===== src/rtl/ball_engine.sv =====
// Pong ball engine: tick-gated motion with speed-up on paddle hits, wall and
// paddle bounces, miss detection, score keeping and serve/play/game-over sequencing.
module ball_engine #(
    parameter int X_W           = 8,
    parameter int Y_W           = 9,
    parameter int SIZE          = 10,
    parameter int MIN_X         = 0,
    parameter int MAX_X         = 239,
    parameter int MIN_Y         = 30,
    parameter int MAX_Y         = 290,
    parameter int START_X       = 120,
    parameter int START_Y       = 160,
    parameter int PADDLE_WIDTH  = 5,
    parameter int PADDLE_HEIGHT = 40,
    parameter int SPEED_MAX     = 4,
    parameter int SERVE_DELAY   = 60,
    parameter int SCORE_W       = 4,
    parameter int WIN_SCORE     = 9
) (
    input  logic               clock,
    input  logic               reset,
    input  logic               tick,
    input  logic               new_game,
    input  logic [X_W-1:0]     player_1_x,
    input  logic [X_W-1:0]     player_2_x,
    output logic [X_W-1:0]     ball_x,
    output logic [Y_W-1:0]     ball_y,
    output logic [SCORE_W-1:0] score_1,
    output logic [SCORE_W-1:0] score_2,
    output logic               hit,
    output logic               point_1,
    output logic               point_2,
    output logic [1:0]         state
);

    localparam int XE    = X_W + 1;
    localparam int YE    = Y_W + 1;
    localparam int SPD_W = $clog2(SPEED_MAX + 1);
    localparam int CNT_W = $clog2(SERVE_DELAY + 1);

    localparam logic [XE-1:0] LX_MIN  = XE'(MIN_X);
    localparam logic [XE-1:0] LX_MAX  = XE'(MAX_X);
    localparam logic [XE-1:0] LX_SIZE = XE'(SIZE);
    localparam logic [XE-1:0] LX_PH   = XE'(PADDLE_HEIGHT);

    localparam logic [YE-1:0] LY_MIN  = YE'(MIN_Y);
    localparam logic [YE-1:0] LY_MAX  = YE'(MAX_Y);
    localparam logic [YE-1:0] LY_SIZE = YE'(SIZE);
    localparam logic [YE-1:0] LY_PL   = YE'(MIN_Y + PADDLE_WIDTH);
    localparam logic [YE-1:0] LY_PR   = YE'(MAX_Y - PADDLE_WIDTH);

    localparam logic [X_W-1:0] X_START = X_W'(START_X);
    localparam logic [X_W-1:0] X_TOP   = X_W'(MIN_X);
    localparam logic [X_W-1:0] X_BOT   = X_W'(MAX_X - SIZE);

    localparam logic [Y_W-1:0] Y_START = Y_W'(START_Y);
    localparam logic [Y_W-1:0] Y_PL    = Y_W'(MIN_Y + PADDLE_WIDTH);
    localparam logic [Y_W-1:0] Y_PR    = Y_W'(MAX_Y - PADDLE_WIDTH - SIZE);
    localparam logic [Y_W-1:0] Y_GL    = Y_W'(MIN_Y);
    localparam logic [Y_W-1:0] Y_GR    = Y_W'(MAX_Y - SIZE);

    localparam logic [SPD_W-1:0]   SPD_ONE   = SPD_W'(1);
    localparam logic [SPD_W-1:0]   SPD_TOP   = SPD_W'(SPEED_MAX);
    localparam logic [CNT_W-1:0]   CNT_LAST  = CNT_W'(SERVE_DELAY - 1);
    localparam logic [SCORE_W-1:0] SCORE_WIN = SCORE_W'(WIN_SCORE);

    typedef enum logic [1:0] {
        ST_SERVE  = 2'd0,
        ST_PLAY   = 2'd1,
        ST_SCORED = 2'd2,
        ST_OVER   = 2'd3
    } state_t;

    state_t             r_state;
    logic [X_W-1:0]     r_ball_x;
    logic [Y_W-1:0]     r_ball_y;
    logic               r_dir_x;
    logic               r_dir_y;
    logic [SPD_W-1:0]   r_speed;
    logic [SCORE_W-1:0] r_score_1;
    logic [SCORE_W-1:0] r_score_2;
    logic [CNT_W-1:0]   r_serve_cnt;
    logic               r_hit;
    logic               r_point_1;
    logic               r_point_2;

    state_t             w_state_nxt;
    logic [X_W-1:0]     w_ball_x_nxt;
    logic [Y_W-1:0]     w_ball_y_nxt;
    logic               w_dir_x_nxt;
    logic               w_dir_y_nxt;
    logic [SPD_W-1:0]   w_speed_nxt;
    logic [SCORE_W-1:0] w_score_1_nxt;
    logic [SCORE_W-1:0] w_score_2_nxt;
    logic [CNT_W-1:0]   w_serve_cnt_nxt;
    logic               w_hit_nxt;
    logic               w_point_1_nxt;
    logic               w_point_2_nxt;

    logic [XE-1:0]      w_bx_e;
    logic [YE-1:0]      w_by_e;
    logic [XE-1:0]      w_sx;
    logic [YE-1:0]      w_sy;
    logic               w_ov_1;
    logic               w_ov_2;
    logic [SPD_W-1:0]   w_speed_up;
    logic [SCORE_W-1:0] w_score_1_inc;
    logic [SCORE_W-1:0] w_score_2_inc;

    // Extended-width operands keep the bound tests free of wrap-around
    assign w_bx_e = {1'b0, r_ball_x};
    assign w_by_e = {1'b0, r_ball_y};
    assign w_sx   = XE'(r_speed);
    assign w_sy   = YE'(r_speed);

    assign w_ov_1 = (w_bx_e + LX_SIZE >= {1'b0, player_1_x}) &&
                    (w_bx_e <= {1'b0, player_1_x} + LX_PH);
    assign w_ov_2 = (w_bx_e + LX_SIZE >= {1'b0, player_2_x}) &&
                    (w_bx_e <= {1'b0, player_2_x} + LX_PH);

    assign w_speed_up    = (r_speed >= SPD_TOP) ? SPD_TOP : r_speed + SPD_ONE;
    assign w_score_1_inc = r_score_1 + SCORE_W'(1);
    assign w_score_2_inc = r_score_2 + SCORE_W'(1);

    always_comb begin
        w_state_nxt     = r_state;
        w_ball_x_nxt    = r_ball_x;
        w_ball_y_nxt    = r_ball_y;
        w_dir_x_nxt     = r_dir_x;
        w_dir_y_nxt     = r_dir_y;
        w_speed_nxt     = r_speed;
        w_score_1_nxt   = r_score_1;
        w_score_2_nxt   = r_score_2;
        w_serve_cnt_nxt = r_serve_cnt;
        w_hit_nxt       = 1'b0;
        w_point_1_nxt   = 1'b0;
        w_point_2_nxt   = 1'b0;

        case (r_state)
            ST_SERVE: begin
                if (tick) begin
                    if (r_serve_cnt == CNT_LAST) begin
                        w_serve_cnt_nxt = '0;
                        w_state_nxt     = ST_PLAY;
                    end else begin
                        w_serve_cnt_nxt = r_serve_cnt + CNT_W'(1);
                    end
                end
            end

            ST_PLAY: begin
                if (tick) begin
                    if (!r_dir_x) begin
                        if (w_bx_e <= LX_MIN + w_sx) begin
                            w_ball_x_nxt = X_TOP;
                            w_dir_x_nxt  = 1'b1;
                        end else begin
                            w_ball_x_nxt = r_ball_x - X_W'(r_speed);
                        end
                    end else begin
                        if (w_bx_e + LX_SIZE + w_sx >= LX_MAX) begin
                            w_ball_x_nxt = X_BOT;
                            w_dir_x_nxt  = 1'b0;
                        end else begin
                            w_ball_x_nxt = r_ball_x + X_W'(r_speed);
                        end
                    end

                    // A ball already past the paddle face runs on to the goal line
                    if (!r_dir_y) begin
                        if (w_by_e >= LY_PL && w_by_e <= LY_PL + w_sy && w_ov_1) begin
                            w_ball_y_nxt = Y_PL;
                            w_dir_y_nxt  = 1'b1;
                            w_hit_nxt    = 1'b1;
                            w_speed_nxt  = w_speed_up;
                        end else if (w_by_e <= LY_MIN + w_sy) begin
                            w_ball_y_nxt  = Y_GL;
                            w_point_2_nxt = 1'b1;
                            w_state_nxt   = ST_SCORED;
                        end else begin
                            w_ball_y_nxt = r_ball_y - Y_W'(r_speed);
                        end
                    end else begin
                        if (w_by_e + LY_SIZE <= LY_PR && w_by_e + LY_SIZE + w_sy >= LY_PR
                            && w_ov_2) begin
                            w_ball_y_nxt = Y_PR;
                            w_dir_y_nxt  = 1'b0;
                            w_hit_nxt    = 1'b1;
                            w_speed_nxt  = w_speed_up;
                        end else if (w_by_e + LY_SIZE + w_sy >= LY_MAX) begin
                            w_ball_y_nxt  = Y_GR;
                            w_point_1_nxt = 1'b1;
                            w_state_nxt   = ST_SCORED;
                        end else begin
                            w_ball_y_nxt = r_ball_y + Y_W'(r_speed);
                        end
                    end
                end
            end

            ST_SCORED: begin
                // dir_y is untouched by a miss, so it still names the side that conceded
                if (r_dir_y) begin
                    w_score_1_nxt = w_score_1_inc;
                    if (w_score_1_inc == SCORE_WIN) begin
                        w_state_nxt = ST_OVER;
                    end else begin
                        w_state_nxt  = ST_SERVE;
                        w_ball_x_nxt = X_START;
                        w_ball_y_nxt = Y_START;
                        w_speed_nxt  = SPD_ONE;
                        w_dir_y_nxt  = 1'b1;
                    end
                end else begin
                    w_score_2_nxt = w_score_2_inc;
                    if (w_score_2_inc == SCORE_WIN) begin
                        w_state_nxt = ST_OVER;
                    end else begin
                        w_state_nxt  = ST_SERVE;
                        w_ball_x_nxt = X_START;
                        w_ball_y_nxt = Y_START;
                        w_speed_nxt  = SPD_ONE;
                        w_dir_y_nxt  = 1'b0;
                    end
                end
            end

            default: begin
            end
        endcase
    end

    always_ff @(posedge clock) begin
        if (reset || new_game) begin
            r_state     <= ST_SERVE;
            r_ball_x    <= X_START;
            r_ball_y    <= Y_START;
            r_dir_x     <= 1'b1;
            r_dir_y     <= 1'b1;
            r_speed     <= SPD_ONE;
            r_score_1   <= '0;
            r_score_2   <= '0;
            r_serve_cnt <= '0;
            r_hit       <= 1'b0;
            r_point_1   <= 1'b0;
            r_point_2   <= 1'b0;
        end else begin
            r_state     <= w_state_nxt;
            r_ball_x    <= w_ball_x_nxt;
            r_ball_y    <= w_ball_y_nxt;
            r_dir_x     <= w_dir_x_nxt;
            r_dir_y     <= w_dir_y_nxt;
            r_speed     <= w_speed_nxt;
            r_score_1   <= w_score_1_nxt;
            r_score_2   <= w_score_2_nxt;
            r_serve_cnt <= w_serve_cnt_nxt;
            r_hit       <= w_hit_nxt;
            r_point_1   <= w_point_1_nxt;
            r_point_2   <= w_point_2_nxt;
        end
    end

    assign ball_x  = r_ball_x;
    assign ball_y  = r_ball_y;
    assign score_1 = r_score_1;
    assign score_2 = r_score_2;
    assign hit     = r_hit;
    assign point_1 = r_point_1;
    assign point_2 = r_point_2;
    assign state   = r_state;

endmodule


===== config.mk =====
export PLATFORM = ihp-sg13g2
export DESIGN_NAME = ball_engine
export DESIGN_NICKNAME = d
export VERILOG_FILES = /design/src/rtl/ball_engine.sv
export SDC_FILE = /design/constraint.sdc
export NUM_CORES = 1
export LEC_CHECK = 0
export BUFFER_PORTS_ARGS = -buffer_cell sg13g2_buf_2
export CELL_PAD_IN_SITES_DETAIL_PLACEMENT = 0
export CELL_PAD_IN_SITES_GLOBAL_PLACEMENT = 1
export CORE_MARGIN = 18
export CORE_UTILIZATION = 45
export DETAILED_ROUTE_END_ITERATION = 8
export GPL_TIMING_DRIVEN = 0
export HOLD_SLACK_MARGIN = 0.08
export PLACE_DENSITY_LB_ADDON = 0.1
export SLEW_MARGIN = 20
export SYNTH_ARGS = -nofsm -noshare
export SYNTH_HDL_FRONTEND = slang
export SYNTH_SLANG_ARGS = --single-unit

===== constraint.sdc =====
create_clock -name clock -period 2.1 [get_ports clock]
set_clock_uncertainty 0.05 [all_clocks]
set_input_delay 0.21 -clock clock [delete_from_list [all_inputs] [get_ports clock]]
set_output_delay 0.21 -clock clock [all_outputs]
set_load 0.005 [all_outputs]

==> results.md, run 1 <==
Timing:
- Setup repair after global routing left no endpoint under its margin.
- The number of max-fanout violations in the final report came to 0.
- The routed design could run at a clock period as short as 1.95 ns.
- For the pin with the worst max-slew slack, the measured transition is 0.382 ns.
- The max-slew violation total from the final report is 0.
- The post-route clock period utilization is 92.8%.
- Setup violations remaining at the end of the flow were counted as 0.
- The highest achievable clock rate is 513 MHz.
- For the final routed database, the setup TNS stands at 0 ns.
- In this run the tightest slew margin relative to its limit is 84.8%.
- The count of endpoints failing hold in the final timing report is 0.
- The worst-case setup margin in the final layout is 0.151 ns.

Critical path:
- The critical path's largest stage delay is 0.23 ns.
- The worst register-to-register path ends at r_speed[0].
- The worst setup path is captured at a flop.
- The maximum fanout along the worst path is 8.
- The worst setup path is launched from a flop.
- The number of buffers and inverters on the critical path is 5.
- For the worst setup path, the data required time is 2.17 ns.
- In this design, the critical path's most frequently occurring cell is buf_2.
- The critical path endpoint is r_speed[0].
- The logic depth of the worst register-to-register path is 13.
- The largest individual stage delay along the critical path comes from the cell or4_1.
- The startpoint-to-endpoint class of the critical path is reg -> reg.
- The setup slack on the worst flop-to-flop path is 0.15 ns.
- The category of cells accounting for the largest share of critical-path delay is simple AND/OR/NAND/NOR gates.
- The startpoint of the worst setup timing path is r_speed[1].
- The startpoint identified for the worst register-to-register timing path is r_speed[1].
- Data on the critical path arrives at its endpoint at 2.02 ns.
- The number of gates on the worst path with buffers counted is 13.
- The signal on the critical path passes through buf_8, buf_16, buf_2, nand2_2, a21oi_1, nor2b_1, a221oi_1, nand4_1, buf_2, buf_1, or4_1, and3_2, mux2_1.

Final layout:
- Leaving out fill and tap cells, the most frequent cells in the layout are 76 x buf_2, 71 x nor2_1, 71 x o21ai_1.
- At the end of the flow, the number of nets in the layout was 831.
- The proportion of layout cells with a drive suffix above 1 is 15.6%.
- The finished layout holds 816 standard cells, fillers aside.
- Leaving out fill and tap cells, the most frequent cell in the layout is buf_2.
- Measured on the finished design, the core utilization comes to 52.8%.
- The repair_antennas step left the layout with diodes totalling 0.
- The area added between synthesis and finish is 14.7%.

Logic synthesis:
- Synthesis instantiated 37 different standard cells from the library.
- The share of synthesized area in the top cell type comes to 24.4%.
- For this run, the number of Yosys warnings is 1.
- For this run, the register share of the synthesized area comes to 24.4%.
- In this run the mean area of a mapped cell was 12.1 µm².
- After synthesis, the cell types taking the most area are dfrbpq_1 24%, o21ai_1 7.8%, nor2_1 6.4%.
- The mapped netlist covers 0.00822 mm².
- After technology mapping, the gate count stands at 678.
- The leading area contributor after synthesis is dfrbpq_1.
- The flop and latch count out of synthesis is 41.

Clock tree:
- The H-tree depth is 3.
- The clock passes through at most 2 buffers.
- Counting the buffers created by CTS gives 9.
- The cell sitting at the root of the clock tree is a buf_4.
- The clock net in this run drives a total of 41 sinks.
- Buffers inserted to repair hold after CTS numbered 0.
- The clock tree from TritonCTS is built.
- The later pin in the worst-skew pair is clocked with a latency of 0.24 ns.
- The clock input transition at the sequential cells of the worst setup and hold paths is 0.05 ns.

Die:
- The tap cell count is 0.
- From left edge to right edge, the die measures 171 µm.
- The die is 171 µm tall.
- For this design the top-level I/O count stands at 50.
- The cell row count is 35.
- The die covers 0.0293 mm².
- The core box area is 0.0178 mm².
- The starting utilization of the core area is 46.0%.

GRT:
- The number of global-route vias before repair is 5078.
- The routing usage on Metal4 is 0.109%.
- Global routing used 9.79% of the available tracks across all layers.
- The wire length of the first global-routing pass is 32800 µm.
- Entering global routing, the biggest net connects 9 pins.
- Global routing used 23.5% of the available Metal2 tracks.
- After global routing the overflow that remains totals 0.
- The layer flagged by global routing as most heavily used is Metal2.
- The initial antenna violation count is 0.
- In the global route stage, Metal3 resource usage came out at 16.3%.

Place:
- Once placement completed, the tool counted placed cells totaling 795.
- At the end of routability-driven placement, the weighted congestion stood at 0.473.
- Prior to clock tree synthesis, the placed netlist has a worst setup slack of -0.0993 ns.
- Detailed placement finished with a half-perimeter wire length of 16500 µm.
- The number of port buffers is 42.

Drt:
- The first routing iteration left 382 violations.
- In the routed layout, each cell is associated on average with a via count of 6.41.
- The count of nets left with antenna violations once routing finished came out at 0.
- The via count is 5229.
- For this block, the routed nets add up to 20800 µm of wire.
- In the routed design, unresolved DRC markers number 0.
- The average wire length per cell after detail routing is 25.5 µm.
- Before antenna repair, the detailed router went through 5 iterations.

Power:
- VDD sags by at most 4.62 mV.
- The analysis attributes to cell leakage a power of 0.556 µW.
- The completed layout was analyzed and its total power is 1530 µW.
- For this design the ratio of total power to cell area is 163 mW/mm².

Hold path:
- The min-delay analysis places its worst path in the category in -> reg.

Outcome:
- The run finished with clean final reports.

Flow run:
- The max-capacitance violation count is 0.
[routing by layer]
metal	up-vias	wire length [µm]
Metal5	-	12
Metal4	4	1200
Metal3	221	9540
Metal2	2386	10000
Metal1	2618	-
[worst min path at each step]
stage,start,endpoint,slack [ns],depth (start not counted)
final,tick,state[1],0.19,5
after floorplan,score_1[3],score_1[3],0.27,2
after global routing,tick,state[0],0.18,4
after global placement,score_1[3],score_1[3],0.27,2
after detailed placement,r_serve_cnt[1],r_serve_cnt[1],0.28,2
after CTS,tick,state[1],0.18,5
[report_power, final]
group	internal [µW]	switching, µW	total [µW]
logic	39.9	68.6	109
clock network	168	229	398
registers	1030	0.712	1030
[kinds of logic (layout without fill, tap and decap cells)]
logic type      after synthesis  count (layout)  share of synthesized area, %
compound gates              182             182                          22.9
xor+xnor                     31              31                          5.48
buf+inv                     100             198                          11.9
flops                        41              41                          24.4
mux                           2               2                         0.442
other cells                   1              41                        0.0883
simple gates                321             321                          34.7
[tightest hold or removal path, stage by stage]
cell,delay [ns]
buf_2,0.07
nor2_1,0.06
nor2_1,0.04
o21ai_1,0.04
a21oi_1,0.03
[sequential cells by signal, indices dropped and copies added (netlist names)]
signal       count
r_dir_y          1
r_serve_cnt      6
state            2
score_1          4
point_1          1
hit              1
ball_x           8
r_dir_x          1
ball_y           9
score_2          4
r_speed          3
point_2          1
[area by class of cell]
type	count	area, µm²
Fill cell	1121	8420
Multi-Input combinational cell	536	5270
Sequential cell	41	2010
Buffer	67	802
Timing Repair Buffer	82	695
Tie cell	41	298
Inverter	33	181
Clock buffer	9	131
Clock inverter	7	38.1
[Yosys cell counts, drive strengths merged]
cell type and count:
a22oi 17, nor2 76, tiehi 1, nand3b 6
a221oi 23, xor2 10, and3 5, nor4 10
mux2 2, nor2b 22, o21ai 71, nand3 32
buf 67, or3 8, nand4 18, or4 3
nand2b 30, or2 10, inv 33, nor3 21
xnor2 21, nand2 60, dfrbpq 41, and2 15
a21oi 52, and4 5, a21o 19
[per-stage QoR]
| stage | instance area, µm² | hold slack, ns |
|---|---|---|
| 2_1_floorplan | 8510 | 0.266 |
| 3_3_place_gp | 8890 | 0.274 |
| 3_5_place_dp | 9140 | 0.282 |
| 4_1_cts | 9330 | 0.178 |
| 5_1_grt | 9430 | 0.181 |
| 6_report | 9430 | 0.192 |
[repair_timing]
action | in CTS | in global routing
endpoints found under the hold margin | 0 | 0
pin swaps | 1 | 5
cloned | 0 | 0
resized for setup | 2 | 20
setup endpoints to repair | 4 | 23
setup buffers | 1 | 4
Note: power is estimated with default switching activity, not from simulation.
==> run 2, diff against run 1 <==
CELL_PAD_IN_SITES_DETAIL_PLACEMENT = not set   (was 0)
CELL_PAD_IN_SITES_GLOBAL_PLACEMENT = not set   (was 1)
PLACE_DENSITY_LB_ADDON = not set   (was 0.1)
==> run 2 against run 1 <==
Non-clock buffer count is 3 higher. Critical path depth fell by 1. Power is 1.1% lower. Design area barely moved. Register-to-register slack got worse by 0.03 ns. Utilization about the same. Global-route usage shrank 0.25 points.
==> results.md, run 2 (synthesis results as in run 1) <==
Place:
- The final estimated routing congestion in global placement was 0.496 (+5.0%).
- The number of port buffers is 42 (unchanged).
- The total cell area at the placement stage is 0.00914 mm² (unchanged).
- The detailed placement HPWL came to 16500 µm (about the same).
- The post-placement cell count is 795 (unchanged).

Hold path:
- The worst hold path endpoint is state[0].
- The critical hold path startpoint is tick.
- In this run the worst hold path is classified as in -> reg.
- The number of cells traversed by the worst hold path is 4 (-1).

GRT:
- The initial antenna violation count is 0 (unchanged).
- The pin count of the biggest net entering global routing is 9 (unchanged).
- The overflow left after global routing was 0 (unchanged).
- The all-layer global routing usage was 9.55% (-0.25 points).
- The wire length of the first global-routing pass is 32100 µm (-2.2%).
- The number of global-route vias before repair was 4995 (-1.6%).

Timing:
- The slew at the pin closest to its max-slew limit is 0.369 ns (-0.0129 ns).
- The worst slew slack as a fraction of its limit is 85.3% (+0.51 points).
- The number of max-fanout violations in the final report is 0 (unchanged).
- The max-slew violation total from the final report is 0 (unchanged).
- The shortest period the worst path allows is 1.98 ns (+0.0307 ns).
- The count of final setup violators is 0 (unchanged).
- The worst hold margin is 0.206 ns (+0.0147 ns).
- The post-route clock period utilization came to 94.3% (+1.5 points).
- Setup repair after global routing left no endpoint under its margin.
- The highest achievable clock rate came to 505 MHz (-1.5%).
- The count of endpoints failing hold in the final timing report is 0 (unchanged).

Flow run:
- The max-capacitance violation count is 0 (unchanged).

Die:
- The core box area is 0.0178 mm² (unchanged).
- The overall die area is 0.0293 mm² (unchanged).
- The number of I/O pins came to 50 (unchanged).
- The starting utilization of the core area came to 46.0% (unchanged).
- The die outline width came to 171 µm (unchanged).
- The cell row count is 35 (unchanged).
- The height of the die is 171 µm (unchanged).
- The tap cell count is 0 (unchanged).

Final layout:
- The core utilization of the finished layout is 52.8% (about the same).
- The area added between synthesis and finish is 14.7% (about the same).
- The sequential standard cell area came to 0.00201 mm² (about the same).
- The number of nets at the end of the flow is 834 (+0.36%).
- The area occupied by multi-input gates is 0.00525 mm² (-0.38%).
- The number of flip-flops in the largest register is 9 (unchanged).
- The filler cell count is 1101 (-1.8%).
- The number of standard cells in the final layout excluding fillers is 819 (+0.37%).
- The top cell types in the final layout, fill and taps aside, are 73 x buf_2, 71 x nor2_1, 71 x o21ai_1.
- Leaving out fill and tap cells, the most frequent cell in the layout is buf_2.
- The proportion of layout cells with a drive suffix above 1 is 14.5% (-1.0 points).
- The antenna diode count was 0 (unchanged).
- The area of all placed cells without fillers is 0.00942 mm² (about the same).

Drt:
- The DRC violation total after the first TritonRoute iteration came to 397 (+3.9%).
- The average wire length per cell after detail routing is 25.2 µm (-1.1%).
- The wire length reported by the detailed router came to 20600 µm (-0.75%).
- The via count is 5373 (+2.8%).
- The number of detailed-routing iterations run before antenna repair is 5 (unchanged).
- The vias per cell came to 6.56 (+2.4%).
- The number of DRC violations after detailed routing is 0 (unchanged).
- The number of antenna-violating nets in the routed design is 0 (unchanged).

Critical path:
- The worst register-to-register path begins at r_speed[1].
- The setup slack on the worst flop-to-flop path is 0.12 ns (-0.03 ns).
- The maximum fanout along the worst path is 8 (unchanged).
- The critical path's largest stage delay is 0.22 ns (about the same).
- The signal on the critical path passes through buf_8, buf_16, buf_1, nand2_2, a21oi_1, nor2b_1, a221oi_1, nand4_1, buf_4, or4_1, and3_2, mux2_1.
- The startpoint-to-endpoint class of the critical path is reg -> reg.
- The worst setup path is captured at a flop.
- The logic depth of the worst register-to-register path came to 12 (-1).
- The critical path data arrival time came to 2.05 ns (+0.03 ns).
- The endpoint of the worst register-to-register path is r_speed[0].
- The data required time at the worst endpoint is 2.17 ns (about the same).
- The slowest stage of the critical path is the nand4_1 cell.
- The type of element launching the critical path is a flop.

Power:
- The maximum vdd drop was 3.81 mV (-17%).
- The power density over the cells is 161 mW/mm² (-1.0%).
- The leakage power summed over all cells came to 0.561 µW (+0.95%).

Clock tree:
- The number of buffers created by CTS is 9 (unchanged).
- The clock insertion delay at the later pin of the skew report came to 0.24 ns (about the same).
- TritonCTS built the clock tree.
- The master cell of the clock root buffer is buf_4.
- The H-tree depth is 3 (unchanged).
- The maximum buffer depth of the clock tree is 2 (unchanged).
- The number of sinks driven by the clock tree is 41 (unchanged).
- The clock input transition at the sequential cells of the worst setup and hold paths is 0.05 ns (about the same).

Outcome:
- The run finished with clean final reports.
-- run 2: where the power goes --
group	internal, µW	switching, µW
Clock	168	212
Sequential	1030	0.809
Combinational	39.3	68.3
Total	1240	281
-- run 2: how the worst max path moves through the flow --
stage            endpoint       start  slack (ns)
2_1_floorplan  r_speed[0]   ball_x[2]        0.50
5_1_grt        r_speed[0]   ball_x[4]        0.01
6_report       r_speed[0]  r_speed[1]        0.12
3_5_place_dp   r_speed[0]   ball_x[1]       -0.08
4_1_cts          state[1]  r_speed[0]        0.01
3_3_place_gp   r_speed[0]   ball_x[1]        0.16
-- run 2: layout make-up --
type / count / area share, %
timing repair buffer: 85 / 7.57
buffer: 67 / 8.49
clock inverter: 7 / 0.404
tie: 41 / 3.16
clock buffer: 9 / 1.39
sequential: 41 / 21.3
inverter: 33 / 1.91
multi-input combinational: 536 / 55.8
-- run 2: worst max-delay path: cells and delay by family (launching register included) --
kind,cells,cell delay (ns)
buffers and inverters,4,0.50
AND/OR/NAND/NOR,5,0.72
multiplexers,1,0.13
AO/OA/AOI/OAI,2,0.26
flip-flops,1,0.20
-- run 2: per-layer routing --
layer | part of all wire, % | wire [µm] | GRT usage (%) | vias to the layer above
Metal5 | 0.40 | 83 | 0.110 | -
Metal4 | 7.3 | 1510 | 0.0623 | 13
Metal3 | 45 | 9280 | 15.2 | 309
Metal2 | 47 | 9770 | 23.7 | 2437
Metal1 | - | - | - | 2614
-- run 2: stage by stage --
stage / setup WS [ns] / power (µW) / TNS, ns
after floorplan: 0.501 / 1120 / 0
after global placement: 0.165 / 1140 / 0
after detailed placement: -0.0760 / 1150 / -0.0915
after CTS: 0.0143 / 1540 / 0
after global routing: 0.0112 / 1590 / 0
final: 0.120 / 1520 / 0
-- run 2: what timing repair did --
action,4_1_cts,5_1_grt
pin swaps,1,5
setup buffers,1,7
setup endpoints to repair,5,24
hold endpoints to repair,0,0
hold buffers,0,0
resized for setup,1,12
==> run 3, diff against run 2 <==
PLACE_DENSITY = 0.67   (was not set)
RECOVER_POWER = 25   (was not set)
==> run 3 against run 2 <==
Setup slack got worse by 0.021 ns. Sequential cell count is the same. Cell count shrank 0.49%. Via count decreased by 1.2%. Utilization down 0.28 points. Clock power fell by 2%. Die area unchanged. Worst hold slack got worse by 0.0060 ns. Critical path type unchanged. Largest cell class unchanged. Largest power group unchanged. Highest routed layer unchanged.
==> results.md, run 3 (synthesis results as in run 1) <==
Power:
- The maximum vdd drop is 2.46 mV (-35%).
- The total chip power is 1510 µW (-0.33%).
- The power density over the cells is 161 mW/mm² (+0.21%).
- The leakage power summed over all cells is 0.562 µW (+0.16%).

GRT:
- The overflow left after global routing is 0 (unchanged).
- The number of global-route vias before repair is 5139 (+2.9%).
- The pin count of the biggest net entering global routing is 9 (unchanged).
- The initial antenna violation count came to 0 (unchanged).
- The wire length of the first global-routing pass came to 32500 µm (+1.1%).
- The all-layer global routing usage is 9.49% (-0.058 points).

Die:
- The height of the die is 171 µm (unchanged).
- The overall die area was 0.0293 mm² (unchanged).
- The die outline width was 171 µm (unchanged).
- The starting utilization of the core area was 46.0% (unchanged).
- The cell row count is 35 (unchanged).
- The core box area is 0.0178 mm² (unchanged).
- The tap cell count is 0 (unchanged).
- The number of I/O pins is 50 (unchanged).

Place:
- The detailed placement HPWL is 16200 µm (-1.7%).
- The final estimated routing congestion in global placement is 0.497 (+0.16%).
- The total cell area at the placement stage came to 0.00914 mm² (unchanged).
- The number of port buffers is 42 (unchanged).

Timing:
- The worst slew slack as a fraction of its limit is 84.7% (-0.55 points).
- The count of endpoints failing hold in the final timing report came to 0 (unchanged).
- The shortest period the worst path allows came to 2.00 ns (+0.0213 ns).
- The number of max-fanout violations in the final report is 0 (unchanged).
- The worst hold margin is 0.200 ns (-0.00599 ns).
- The setup TNS after final layout came to 0 ns (unchanged).
- The slew at the pin closest to its max-slew limit is 0.383 ns (+0.0139 ns).
- The highest achievable clock rate is 500 MHz (-1.1%).
- The count of final setup violators is 0 (unchanged).
- The post-route clock period utilization is 95.3% (+1.0 points).
- The max-slew violation total from the final report is 0 (unchanged).

Critical path:
- The largest individual stage delay along the critical path comes from the cell dfrbpq_2.
- Walking the worst path, the cells encountered are buf_8, buf_1, buf_2, buf_2, nor2_1, a221oi_1, o21ai_1, or3_1, buf_1, nor3_1, a221oi_1, a221oi_1.
- The startpoint-to-endpoint class of the critical path is reg -> reg.
- The worst setup path is launched from a flop.
- The type of destination of the critical path is a flop.
- The most frequent cell on the critical path is a221oi_1.
- The maximum fanout along the worst path is 8 (unchanged).
- The critical path data arrival time is 2.03 ns (-0.02 ns).
- The data required time at the worst endpoint is 2.13 ns (-0.04 ns).
- The critical path's largest stage delay came to 0.23 ns (about the same).

Clock tree:
- The maximum buffer depth of the clock tree was 2 (unchanged).
- The clock insertion delay at the later pin of the skew report is 0.24 ns (about the same).
- The H-tree depth is 3 (unchanged).
- The clock input transition at the sequential cells of the worst setup and hold paths came to 0.05 ns (about the same).
- The clock tree from TritonCTS is built.
- The number of sinks driven by the clock tree came to 41 (unchanged).
- The hold buffer count at CTS is 0 (unchanged).
- The master cell of the clock root buffer is buf_4.
- The number of buffers created by CTS is 9 (unchanged).

Final layout:
- The number of flip-flops in the largest register is 9 (unchanged).
- The sequential standard cell area came to 0.00201 mm² (about the same).
- The area occupied by multi-input gates is 0.00526 mm² (about the same).
- The number of nets at the end of the flow is 830 (-0.48%).
- The proportion of layout cells with a drive suffix above 1 is 13.1% (-1.4 points).
- The filler cell count is 1111 (+0.91%).
- The area of all placed cells without fillers is 0.00937 mm² (-0.54%).
- The top cell types in the final layout, fill and taps aside, are 71 x nor2_1, 71 x o21ai_1, 65 x buf_1.
- The area added between synthesis and finish is 14.0%.
- The antenna diode count is 0 (unchanged).

Drt:
- The number of detailed-routing iterations run before antenna repair came to 5 (unchanged).
- The wire length reported by the detailed router was 20500 µm (-0.85%).
- The wire length on Metal4 came to 1270 µm (-16%).
- The number of DRC violations after detailed routing is 0 (unchanged).
- The number of antenna-violating nets in the routed design is 0 (unchanged).
- The routed length on Metal2 is 10000 µm (+2.8%).
- The vias per cell is 6.52 (-0.69%).
- The routed wire length on Metal3 is 9100 µm (-1.9%).
- The via count is 5310 (-1.2%).
- The DRC violation total after the first TritonRoute iteration was 431 (+8.6%).
- The average wire length per cell after detail routing was 25.1 µm (-0.36%).

Flow run:
- The max-capacitance violation count was 0 (unchanged).

Outcome:
- The run finished with clean final reports.

Hold path:
- The kind of path behind the tightest hold check is in -> reg.
## run 3: worst paths after layout
kind	slack, ns	depth (start not counted)	endpoint	startpoint
worst min register to register	0.30	2	score_1[3]	score_1[3]
worst max-delay path	0.1	12	ball_y[1]	ball_y[2]
worst max register to register	0.1	12	ball_y[1]	ball_y[2]
worst min-delay path	0.20	4	state[0]	tick
## run 3: critical path: cells and delay by family (launching register included)
| kind | cells | cell delay [ns] |
|---|---|---|
| flip-flops | 1 | 0.23 |
| buffers and inverters | 5 | 0.63 |
| AO/OA/AOI/OAI | 4 | 0.59 |
| AND/OR/NAND/NOR | 3 | 0.34 |
## run 3: what timing repair did
| item | CTS | global route |
|---|---|---|
| setup buffers | 2 | 2 |
| pin swaps | 1 | 2 |
| endpoints found under the setup margin | 6 | 22 |
| gates resized for setup | 1 | 17 |
## run 3: metal layers
| metal | track usage (%) | vias to the layer above | share of wire, % |
|---|---|---|---|
| Metal1 | - | 2616 | - |
| Metal2 | 23.0 | 2413 | 49 |
| Metal3 | 15.3 | 270 | 44 |
| Metal4 | 0.529 | 11 | 6.2 |
| Metal5 | 0 | - | 0.23 |
## run 3: area by class of cell
cell class	count	share of cell area [%]
timing repair buffer	81	7.03
clock buffer	9	1.39
multi-input combinational	536	56.1
buffer	67	8.54
inverter	33	1.92
tie	41	3.18
sequential	41	21.5
clock inverter	7	0.407
## run 3: stage by stage
step                      std cells  setup slack (ns)  utilization [%]
after floorplan                 718             0.501                -
after global routing            815          -0.00376             52.5
after detailed placement        795           -0.0658             51.2
after CTS                       813           0.00904             52.4
final                           815            0.0986             52.5
after global placement          760             0.165             49.8
## run 3: power breakdown
part	internal, µW	total [µW]	switching [µW]
Clock	168	375	206
Combinational	39.5	108	68.6
Sequential	1030	1030	0.786
Total	1240	1510	276
